[src/rtl/traffic_seg_scan_if.sv]
// Display-side bundle between the traffic-light controller and the segment scanner.
// Controller drives master (patterns, brightness, enable); the scanner is the slave.
interface traffic_seg_scan_if #(
  parameter int pPWM_BITS = 4
);
  logic                 en;
  logic [6:0]           seg_a;
  logic [6:0]           seg_b;
  logic [pPWM_BITS-1:0] brightness;
  logic [6:0]           seg_out;
  logic [1:0]           dig_sel;
  logic                 frame_done;

  modport master (
    output en, seg_a, seg_b, brightness,
    input  seg_out, dig_sel, frame_done
  );

  modport slave (
    input  en, seg_a, seg_b, brightness,
    output seg_out, dig_sel, frame_done
  );
endinterface

[src/rtl/traffic_seg_scan.sv]
// Two-digit 7-segment scanner with dead time and PWM dimming; SEG_SCAN_LZB_EN adds leading-zero blanking.
// Latency: outputs registered, first lit slot appears the cycle after en is seen high.
// Backpressure: none; inputs are sampled once per frame, en=0 drops to IDLE on the next edge.
module traffic_seg_scan #(
  parameter int pREFRESH_CNT_VAL = 249,
  parameter int pDEAD_CNT_VAL    = 9,
  parameter int pPWM_BITS        = 4
) (
  input  logic               clk,
  input  logic               rst,
  traffic_seg_scan_if.slave  bus
);

  typedef enum logic [2:0] {
    IDLE   = 3'd0,
    SHOW_A = 3'd1,
    DEAD_A = 3'd2,
    SHOW_B = 3'd3,
    DEAD_B = 3'd4
  } state_t;

  localparam int MAX_CNT = (pREFRESH_CNT_VAL > pDEAD_CNT_VAL) ? pREFRESH_CNT_VAL : pDEAD_CNT_VAL;
  localparam int CNT_W   = (MAX_CNT < 2) ? 1 : $clog2(MAX_CNT + 1);
  localparam logic [CNT_W-1:0] SHOW_LAST = CNT_W'(pREFRESH_CNT_VAL);
  localparam logic [CNT_W-1:0] DEAD_LAST = CNT_W'((pDEAD_CNT_VAL > 0) ? pDEAD_CNT_VAL - 1 : 0);
  localparam bit HAS_DEAD = (pDEAD_CNT_VAL > 0);

  state_t               state_q, state_d;
  logic [CNT_W-1:0]     cnt_q, cnt_d;
  logic [pPWM_BITS-1:0] pwm_q, pwm_d;
  logic [6:0]           pat_a_q, pat_a_d;
  logic [6:0]           pat_b_q, pat_b_d;
  logic [pPWM_BITS-1:0] bri_q, bri_d;
  logic [6:0]           seg_q, seg_d;
  logic [1:0]           dig_q, dig_d;
  logic                 fd_q, fd_d;
  logic                 latch;
  logic                 lit;

  // Next-state, counters and frame latch
  always_comb begin
    state_d = state_q;
    cnt_d   = cnt_q + 1'b1;
    pwm_d   = pwm_q + 1'b1;
    latch   = 1'b0;
    case (state_q)
      IDLE: begin
        state_d = SHOW_A;
        cnt_d   = '0;
        pwm_d   = '0;
        latch   = 1'b1;
      end
      SHOW_A: begin
        if (cnt_q == SHOW_LAST) begin
          cnt_d   = '0;
          pwm_d   = '0;
          state_d = HAS_DEAD ? DEAD_A : SHOW_B;
        end
      end
      DEAD_A: begin
        if (cnt_q == DEAD_LAST) begin
          cnt_d   = '0;
          pwm_d   = '0;
          state_d = SHOW_B;
        end
      end
      SHOW_B: begin
        if (cnt_q == SHOW_LAST) begin
          cnt_d = '0;
          pwm_d = '0;
          if (HAS_DEAD) begin
            state_d = DEAD_B;
          end else begin
            state_d = SHOW_A;
            latch   = 1'b1;
          end
        end
      end
      DEAD_B: begin
        if (cnt_q == DEAD_LAST) begin
          cnt_d   = '0;
          pwm_d   = '0;
          state_d = SHOW_A;
          latch   = 1'b1;
        end
      end
      default: begin
        state_d = IDLE;
      end
    endcase
    if (!bus.en) begin
      state_d = IDLE;
      cnt_d   = '0;
      pwm_d   = '0;
      latch   = 1'b0;
    end
    pat_a_d = latch ? bus.seg_a      : pat_a_q;
    pat_b_d = latch ? bus.seg_b      : pat_b_q;
    bri_d   = latch ? bus.brightness : bri_q;
  end

  // Outputs are decoded from the next state so they register alongside it
  always_comb begin
    seg_d = '0;
    dig_d = '0;
    fd_d  = 1'b0;
    lit   = (pwm_d < bri_d);
    case (state_d)
      SHOW_A: begin
        dig_d = 2'b01;
        seg_d = lit ? pat_a_d : 7'h00;
`ifdef SEG_SCAN_LZB_EN
        if (pat_a_d == 7'h3F) begin
          dig_d = 2'b00;
          seg_d = 7'h00;
        end
`endif
      end
      SHOW_B: begin
        dig_d = 2'b10;
        seg_d = lit ? pat_b_d : 7'h00;
        fd_d  = !HAS_DEAD && (cnt_d == SHOW_LAST);
      end
      DEAD_B: begin
        fd_d = (cnt_d == DEAD_LAST);
      end
      default: begin
        seg_d = '0;
      end
    endcase
  end

  always_ff @(posedge clk) begin
    if (rst) begin
      state_q <= IDLE;
      cnt_q   <= '0;
      pwm_q   <= '0;
      pat_a_q <= '0;
      pat_b_q <= '0;
      bri_q   <= '0;
      seg_q   <= '0;
      dig_q   <= '0;
      fd_q    <= 1'b0;
    end else begin
      state_q <= state_d;
      cnt_q   <= cnt_d;
      pwm_q   <= pwm_d;
      pat_a_q <= pat_a_d;
      pat_b_q <= pat_b_d;
      bri_q   <= bri_d;
      seg_q   <= seg_d;
      dig_q   <= dig_d;
      fd_q    <= fd_d;
    end
  end

  assign bus.seg_out    = seg_q;
  assign bus.dig_sel    = dig_q;
  assign bus.frame_done = fd_q;

endmodule

[src/flat_wrapper.sv]
// flat-port wrapper written by rule: the top's interface ports become plain ports
module traffic_seg_scan_flat 
#(
  parameter int pREFRESH_CNT_VAL = 249,
  parameter int pDEAD_CNT_VAL    = 9,
  parameter int pPWM_BITS        = 4
)
  (clk, rst, bus_en, bus_seg_a, bus_seg_b, bus_brightness, bus_seg_out, bus_dig_sel, bus_frame_done);
  traffic_seg_scan_if #(.pPWM_BITS(pPWM_BITS)) bus_i ();
  input  logic clk;
  input  logic rst;
  input wire logic [$bits(bus_i.en)-1:0] bus_en;
  input wire logic [$bits(bus_i.seg_a)-1:0] bus_seg_a;
  input wire logic [$bits(bus_i.seg_b)-1:0] bus_seg_b;
  input wire logic [$bits(bus_i.brightness)-1:0] bus_brightness;
  output wire logic [$bits(bus_i.seg_out)-1:0] bus_seg_out;
  output wire logic [$bits(bus_i.dig_sel)-1:0] bus_dig_sel;
  output wire logic [$bits(bus_i.frame_done)-1:0] bus_frame_done;
  assign bus_i.en = bus_en;
  assign bus_i.seg_a = bus_seg_a;
  assign bus_i.seg_b = bus_seg_b;
  assign bus_i.brightness = bus_brightness;
  assign bus_seg_out = bus_i.seg_out;
  assign bus_dig_sel = bus_i.dig_sel;
  assign bus_frame_done = bus_i.frame_done;
  traffic_seg_scan #(.pREFRESH_CNT_VAL(pREFRESH_CNT_VAL), .pDEAD_CNT_VAL(pDEAD_CNT_VAL), .pPWM_BITS(pPWM_BITS)) u_core (.clk(clk), .rst(rst), .bus(bus_i));
endmodule
[config.mk]
export PLATFORM = ihp-sg13g2
export DESIGN_NAME = traffic_seg_scan_flat
export DESIGN_NICKNAME = d
export VERILOG_FILES = /design/src/rtl/traffic_seg_scan_if.sv /design/src/rtl/traffic_seg_scan.sv /design/src/flat_wrapper.sv
export SDC_FILE = /design/constraint.sdc
export NUM_CORES = 1
export LEC_CHECK = 0
export BUFFER_PORTS_ARGS = -buffer_cell sg13g2_buf_2
export CORE_MARGIN = 20
export CORE_UTILIZATION = 55
export CTS_BUF_LIST = sg13g2_buf_16
export CTS_CLUSTER_DIAMETER = 200
export CTS_CLUSTER_SIZE = 8
export DETAILED_ROUTE_END_ITERATION = 6
export GPL_ROUTABILITY_DRIVEN = 0
export PLACE_DENSITY = 0.74
export SLEW_MARGIN = 20
export SYNTH_ARGS = -nofsm -noshare
export SYNTH_HDL_FRONTEND = slang
export SYNTH_SLANG_ARGS = --single-unit
[constraint.sdc]
create_clock -name clk -period 2.1 [get_ports clk]
set_clock_uncertainty 0.05 [all_clocks]
set_input_delay 0.42 -clock clk [delete_from_list [all_inputs] [get_ports clk]]
set_output_delay 0.42 -clock clk [all_outputs]
set_load 0.02 [all_outputs]
==> results.cfg, run 1 <==
[grt]
grt_overflow = 0
grt_pass1_wl_um = 12200
gr-usage-metal3_pct = 10.3
grt_max_degree = 9
grt_busiest_layer = Metal2
grt_use_metal4_pct = 0.290
grt_antenna_before_repair = 0
grt_util_metal2_pct = 17.2
grt_pass1_vias = 2024
grtUsageTotal_pct = 6.74

[routing]
num_vias = 1900
postRouteAntennaNets = 0
drtIter0Drc = 207
drt_wl_total_um = 7390
drt_pass1_iterations = 4
via_per_inst = 5.62
drc_errors = 0
wire_per_inst_um = 21.9

[setup_path]
path_delay_family = compound AO/OA/AOI/OAI gates
path_buf_inv = 0
crit_type = reg -> reg
slowest_delay_ps = 350
cp-start-kind = register
crit_chain = nor2_1 -> nand2_1 -> a221oi_1 -> a21o_1 -> nand4_1 -> a21oi_1 -> nor4_1
required_ps = 2070
critPathMaxFanout = 7
arrival_ps = 1880
endpoint_kind = register
cp_slowest_cell = a221oi_1

[finish]
nFillCells = 345
layout_common_cells = 43 x dfrbpq_1, 43 x tiehi, 32 x buf_2
final_util_pct = 73.1
final_area_sq_um = 5340
final_cells = 338
nets = 356
drive_above_1_share_pct = 19.2
diodes = 0
syn_to_final_growth_pct = 24.0

[clocking]
cts_sinks = 43
cts_root_buf = buf_16
holdBufCountCts = 0
worstSkewPairLatency_ps = 160
postCtsSetupBuffers = 0
path_clk_slew_ps = 20
cts_made_buffers = 9
cts_resized = 0
cts_tree = built
ctsLongestPathBuffers = 2
htreeDepth = 3

[sta]
fin_crit_ps = 1910
relSlewSlack_pct = 86.1
max_freq_mhz = 525
drv_fanout = 0
fin_hold_ws_ps = 283
fin_crit_sh_pct = 90.8
hold_viol_final = 0
setup_viol = 0
worst_slack_ps = 194
rsz0062_at_grt = false
worstMarginPinSlew_ps = 349
setup_tns_ps = 0
slew_violations = 0

[die]
taps = 0
start_util_pct = 58.9
die_h_um = 128
fp.coreArea_sq_um = 7300
die_x_um = 128
row_count = 22
die_area_sq_um = 16500
ios = 31

[placed_design]
preCtsSetupSlack_ps = 174
dp_cells = 324
placed_cell_area_sq_um = 4900
place_hpwl_um = 5730
numPortBuffers = 30

[synth]
syn_area_sq_um = 4300
syn_area_per_cell_sq_um = 17.5
ys.warnings.count = 1
yosysUniqueCellTypes = 32
ys_ff_latch = 43
yosysSeqAreaShare_pct = 48.9
syn_inst = 246

[status]
status = completed

[power_and_ir_drop]
leakagePower_nw = 151
peakVddDrop_v = 0.00397
power_density_nw_per_um2 = 407
total_power_mw = 2.17

[job]
maxCapViolCount = 0

[hold_path]
hold_path_class = reg -> reg
==> routing by layer <==
metal / vias up / routed length (um) / share of wire [%]
Metal4: 0 / 389 / 5.3
Metal5: - / 0 / 0
Metal3: 72 / 3150 / 43
Metal1: 1017 / - / -
Metal2: 811 / 3850 / 52
==> sequential cells by signal, summed over array words and instances (netlist names), 2 cells and up <==
signal / count
u_core.bus.dig_sel: 2
u_core.cnt_q: 8
u_core.pat_a_q: 7
u_core.bus.seg_out: 7
u_core.state_q: 3
u_core.pat_b_q: 7
u_core.bri_q: 4
u_core.pwm_q: 4
==> cells in the mapped netlist, drive strengths merged <==
cell | n | area [sq um]
a21o | 4 | 50.8
a21oi | 13 | 129
a221oi | 4 | 58.1
a22oi | 1 | 10.8
and2 | 3 | 27.2
and3 | 4 | 50.8
and4 | 2 | 30.8
buf | 9 | 90.7
dfrbpq | 43 | 2110
inv | 25 | 136
mux2 | 24 | 454
nand2 | 14 | 102
nand2b | 17 | 198
nand3 | 8 | 72.6
nand4 | 8 | 87.1
nor2 | 18 | 131
nor2b | 8 | 72.6
nor3 | 7 | 63.5
nor4 | 16 | 207
o21ai | 4 | 36.3
or2 | 1 | 9.07
tiehi | 1 | 7.26
xnor2 | 7 | 102
xor2 | 5 | 72.6
==> worst paths after layout <==
check                                       start                     to  slack [ps]  depth (start not counted)
worst max register to register  u_core.state_q[0]  u_core.bus.seg_out[2]         190                          7
worst min register to register    u_core.cnt_q[1]        u_core.cnt_q[1]         280                          2
worst max-delay path            u_core.state_q[0]  u_core.bus.seg_out[2]         190                          7
worst min-delay path              u_core.cnt_q[1]        u_core.cnt_q[1]         280                          2
==> tightest hold or removal path, cell delays in order, from the launching register on <==
cell	delay (ps)
dfrbpq_1	190
xnor2_1	80
nor2_1	30
==> cell families after synthesis <==
| kind of cell | synth area share [%] |
|---|---|
| DFF | 48.9 |
| AOI/OAI and AO/OA | 6.62 |
| xor gates and xnor gates | 4.05 |
| other | 0.169 |
| muxes | 10.5 |
| buffers and inverters | 5.27 |
| and+or+nand+nor | 24.4 |
==> power breakdown <==
part | switching (mW) | internal, mW
logic | 0.0703 | 0.0644
registers | 0.00772 | 1.14
clock network | 0.256 | 0.629
==> cell type report <==
type / count / area [sq um] / share of cell area [%]
sequential: 43 / 2110 / 39.5
multi-input combinational: 168 / 1960 / 36.8
clock buffer: 9 / 408 / 7.65
timing repair buffer: 45 / 385 / 7.21
tie: 43 / 312 / 5.85
inverter: 25 / 136 / 2.55
clock inverter: 5 / 27.2 / 0.510
No activity file was read; power rests on OpenSTA's default activity.
==> run 2, diff against run 1 <==
--- a/config.mk
+++ b/config.mk
@@ -14,6 +14,8 @@
 export DETAILED_ROUTE_END_ITERATION = 6
 export GPL_ROUTABILITY_DRIVEN = 0
 export PLACE_DENSITY = 0.74
+export RECOVER_POWER = 100
+export SETUP_SLACK_MARGIN = 0.15
 export SLEW_MARGIN = 20
 export SYNTH_ARGS = -nofsm -noshare
 export SYNTH_HDL_FRONTEND = slang
==> results.cfg, run 2 (synthesis results as in run 1) <==
[status]
status = completed

[die]
row_count = 22
die_h_um = 128
start_util_pct = 58.9
fp.coreArea_sq_um = 7300
taps = 0
ios = 31
die_area_sq_um = 16500
die_x_um = 128

[routing]
via_per_inst = 5.58
drc_errors = 0
wl_metal4_um = 388
drtIter0Drc = 209
wl_metal2_um = 3880
wl_metal3_um = 3190
drt_wl_total_um = 7460
wire_per_inst_um = 21.9
num_vias = 1898
drt_pass1_iterations = 4
postRouteAntennaNets = 0

[placed_design]
dp_cells = 324
place_hpwl_um = 5730
preCtsSetupSlack_ps = 174
numPortBuffers = 30

[finish]
syn_to_final_growth_pct = 23.5
diodes = 0
largest_reg_flops = 8
regMostFlops = u_core.cnt_q
drive_above_1_share_pct = 15.6
nets = 358
final_util_pct = 72.8
final_cells = 340
layout_common_cells = 43 x dfrbpq_1, 43 x tiehi, 30 x inv_1

[clocking]
ctsLongestPathBuffers = 2
holdBufCountCts = 0
path_clk_slew_ps = 20
worstSkewPairLatency_ps = 160
cts_root_buf = buf_16
htreeDepth = 3
cts_made_buffers = 9
cts_tree = built
cts_sinks = 43

[sta]
setup_viol = 0
fin_crit_sh_pct = 87.1
relSlewSlack_pct = 89.5
worstMarginPinSlew_ps = 263
slew_violations = 0
max_freq_mhz = 547
worst_slack_ps = 272
drv_fanout = 0
setup_tns_ps = 0
fin_crit_ps = 1830
fin_hold_ws_ps = 294
hold_viol_final = 0
rsz0062_at_grt = false

[setup_path]
required_ps = 2060
cp-start-kind = register
critPathMaxFanout = 8
cp_slowest_cell = buf_1
slowest_delay_ps = 230
arrival_ps = 1790
endpoint_kind = register
crit_type = reg -> reg
crit_chain = nor2_1 -> nand2_1 -> a21oi_1 -> buf_1 -> buf_2 -> mux2_2 -> nand2b_2 -> mux2_1 -> nor4_1

[hold_path]
hold_path_class = reg -> reg

[grt]
grt_max_degree = 9
grt_overflow = 0
grt_antenna_before_repair = 0
grt_pass1_vias = 2024
grt_pass1_wl_um = 12200
grtUsageTotal_pct = 6.74

[power_and_ir_drop]
peakVddDrop_v = 0.00391
leakagePower_nw = 150
power_density_nw_per_um2 = 409

[job]
maxCapViolCount = 0
-- run 2: changes by cell type in the layout (fill, tap and decap cells not counted), sizes merged --
| cell | before | now |
|---|---|---|
| buf | 54 | 56 |
-- run 2: per-stage QoR --
step	instance area [sq um]	total power [mW]
floorplan	4610	1.25
global placement	4900	1.29
detailed placement	4900	1.29
CTS	5340	2.18
global route	5310	2.24
finish	5310	2.17
-- run 2: where the power goes --
group	switching (mW)	total [mW]	internal [mW]
Combinational	0.0700	0.134	0.0638
Sequential	0.00770	1.15	1.14
Clock	0.256	0.885	0.629
Total	0.334	2.17	1.84
-- run 2: worst paths after layout --
kind,startpoint,endpoint,slack (ps),cells past startpoint
hold reg to reg,u_core.cnt_q[1],u_core.cnt_q[1],290,2
setup reg to reg,u_core.state_q[0],u_core.bus.seg_out[1],270,9
hold / removal,u_core.cnt_q[1],u_core.cnt_q[1],290,2
setup / recovery,u_core.state_q[0],u_core.bus.seg_out[1],270,9
-- run 2: routing by layer --
metal   part of all wire (%)  global-route usage, %  vias up
Metal1                     -                      -     1020
Metal2                    52                   17.2      813
Metal4                   5.2                  0.290        0
Metal3                    43                   10.3       65
Metal5                     0                      0        -
-- run 2: timing repair --
| item | 4_1_cts | 5_1_grt |
|---|---|---|
| gates resized for setup | 0 | 3 |
| endpoints found under the setup margin | 0 | 7 |
| setup buffers | 0 | 2 |
-- run 2: layout make-up --
| type | count | area (sq um) |
|---|---|---|
| multi-input combinational | 168 | 1950 |
| sequential | 43 | 2110 |
| fill | 351 | 1990 |
| tie | 43 | 312 |
| clock inverter | 5 | 27.2 |
| timing repair buffer | 47 | 379 |
| clock buffer | 9 | 408 |
| inverter | 25 | 136 |
-- run 2: worst max-delay path, delay by kind of cell, from the launching register on --
family	cells	cell delay (ps)
flops	1	210
buf+inv	2	440
mux	2	260
simple gates	4	570
compound gates	1	160
==> run 3, diff against run 2 <==
--- a/config.mk
+++ b/config.mk
@@ -15,7 +15,7 @@
 export GPL_ROUTABILITY_DRIVEN = 0
 export PLACE_DENSITY = 0.74
 export RECOVER_POWER = 100
-export SETUP_SLACK_MARGIN = 0.15
+export SETUP_SLACK_MARGIN = 0.4
 export SLEW_MARGIN = 20
 export SYNTH_ARGS = -nofsm -noshare
 export SYNTH_HDL_FRONTEND = slang
==> results.cfg, run 3 (synthesis results as in run 1) <==
[status]
status = completed

[sta]
fin_crit_ps = 1760
max_freq_mhz = 569
fin_crit_sh_pct = 83.7
drv_fanout = 0
slew_violations = 0
setup_tns_ps = 0
rsz0062_at_grt = false
fin_hold_ws_ps = 294
hold_viol_final = 0
setup_viol = 0
worstMarginPinSlew_ps = 247
relSlewSlack_pct = 90.2

[die]
die_x_um = 128
fp.coreArea_sq_um = 7300
die_h_um = 128
die_area_sq_um = 16500
row_count = 22
ios = 31
start_util_pct = 58.9
taps = 0

[grt]
gr-usage-metal3_pct = 10.3
grt_busiest_layer = Metal2
grt_overflow = 0
grt_antenna_before_repair = 0
grt_use_metal4_pct = 0.608
grtUsageTotal_pct = 6.84
grt_pass1_wl_um = 12400
grt_pass1_vias = 2046
grt_util_metal2_pct = 17.4
grt_max_degree = 9

[power_and_ir_drop]
peakVddDrop_v = 0.00425
leakagePower_nw = 145
power_density_nw_per_um2 = 397

[finish]
diodes = 0
nets = 369
regMostFlops = u_core.cnt_q
nFillCells = 334
largest_reg_flops = 8
drive_above_1_share_pct = 19.4
syn_to_final_growth_pct = 27.4
final_common_cell = tiehi
layout_common_cells = 43 x tiehi, 42 x dfrbpq_1, 33 x buf_1

[setup_path]
setup.worst_path.end = u_core.bus.seg_out[2]
required_ps = 2090
critPathMaxFanout = 7
cp-start-kind = register
r2r_slack_ps = 340
r2r_end = u_core.bus.seg_out[2]
critPathLaunch = u_core.cnt_q[5]
arrival_ps = 1740
r2r_cells = 9
crit_type = reg -> reg
endpoint_kind = register
r2r-start = u_core.cnt_q[5]

[clocking]
holdBufCountCts = 0
ctsLongestPathBuffers = 2
cts_made_buffers = 9
worstSkewPairLatency_ps = 160
cts_sinks = 43
cts_tree = built
htreeDepth = 3
cts_root_buf = buf_16
path_clk_slew_ps = 20

[routing]
drtIter0Drc = 213
via_per_inst = 5.63
wire_per_inst_um = 22.5
drc_errors = 0
drt_wl_total_um = 7900
postRouteAntennaNets = 0
drt_pass1_iterations = 4
num_vias = 1975

[placed_design]
place_hpwl_um = 5730
numPortBuffers = 30

[job]
maxCapViolCount = 0

[hold_path]
hold_path_class = reg -> reg
[run 3: cell types whose count changed in the layout (fill, tap and decap cells not counted), moves of 2 or more]
cell     change
nor4_2       +3
a21oi_1      -3
a21oi_2      +3
nand2_1      -2
buf_1        +7
nor4_1       -3
nand2_2      +2
buf_2        +2
[run 3: repair_timing]
action                                  4_1_cts  5_1_grt
setup buffers                                 2       11
pin swaps                                     1        5
endpoints found under the setup margin        7        7
resized for setup                             5       16
[run 3: worst min-delay path by stage]
stage / from / to / slack [ps] / depth (start not counted)
after CTS: u_core.pwm_q[0] / u_core.pwm_q[0] / 290 / 1
after global placement: u_core.pwm_q[0] / u_core.pwm_q[0] / 270 / 1
after global routing: u_core.pwm_q[0] / u_core.pwm_q[0] / 310 / 1
final: u_core.cnt_q[6] / u_core.cnt_q[6] / 290 / 2
after detailed placement: u_core.cnt_q[1] / u_core.cnt_q[1] / 280 / 2
after floorplan: u_core.pwm_q[0] / u_core.pwm_q[0] / 240 / 1
[run 3: metrics by stage]
step / std cells / power (mW) / area (sq um) / utilization, % / setup WS [ps]
3_5_place_dp: 324 / 1.29 / 4900 / 67.1 / 174
5_1_grt: 351 / 2.25 / 5480 / 75.1 / 199
2_1_floorplan: 288 / 1.25 / 4610 / - / 484
3_3_place_gp: 324 / 1.29 / 4900 / 67.1 / 291
6_report: 351 / 2.18 / 5480 / 75.1 / 342
4_1_cts: 340 / 2.19 / 5370 / 73.5 / 401
[run 3: area by class of cell]
class                      count  area (sq um)  area share, %
clock buffer                   9           408           7.44
sequential                    43          2110           38.4
timing repair buffer          58           486           8.87
clock inverter                 5          27.2          0.496
inverter                      25           138           2.51
tie                           43           312           5.69
multi-input combinational    168          2000           36.6
[run 3: power by group]
| group | switching, mW | internal (mW) |
|---|---|---|
| logic | 0.0747 | 0.0676 |
| clock network | 0.256 | 0.629 |
| registers | 0.00788 | 1.14 |
| total | 0.338 | 1.84 |
[run 3: worst max-delay path, cell delays in order (launching register included)]
cell and delay [ps]:
dfrbpq_1 190, nor4_1 210, buf_1 180, and3_1 200
a221oi_1 140, nand2_1 90, nand4_1 160, a221oi_1 190
buf_2 160, nor4_1 60
[run 3: per-layer routing]
| metal | vias to the layer above | routed length, um |
|---|---|---|
| Metal3 | 71 | 3330 |
| Metal4 | 0 | 483 |
| Metal1 | 1045 | - |
| Metal2 | 859 | 4080 |
| Metal5 | - | 0 |
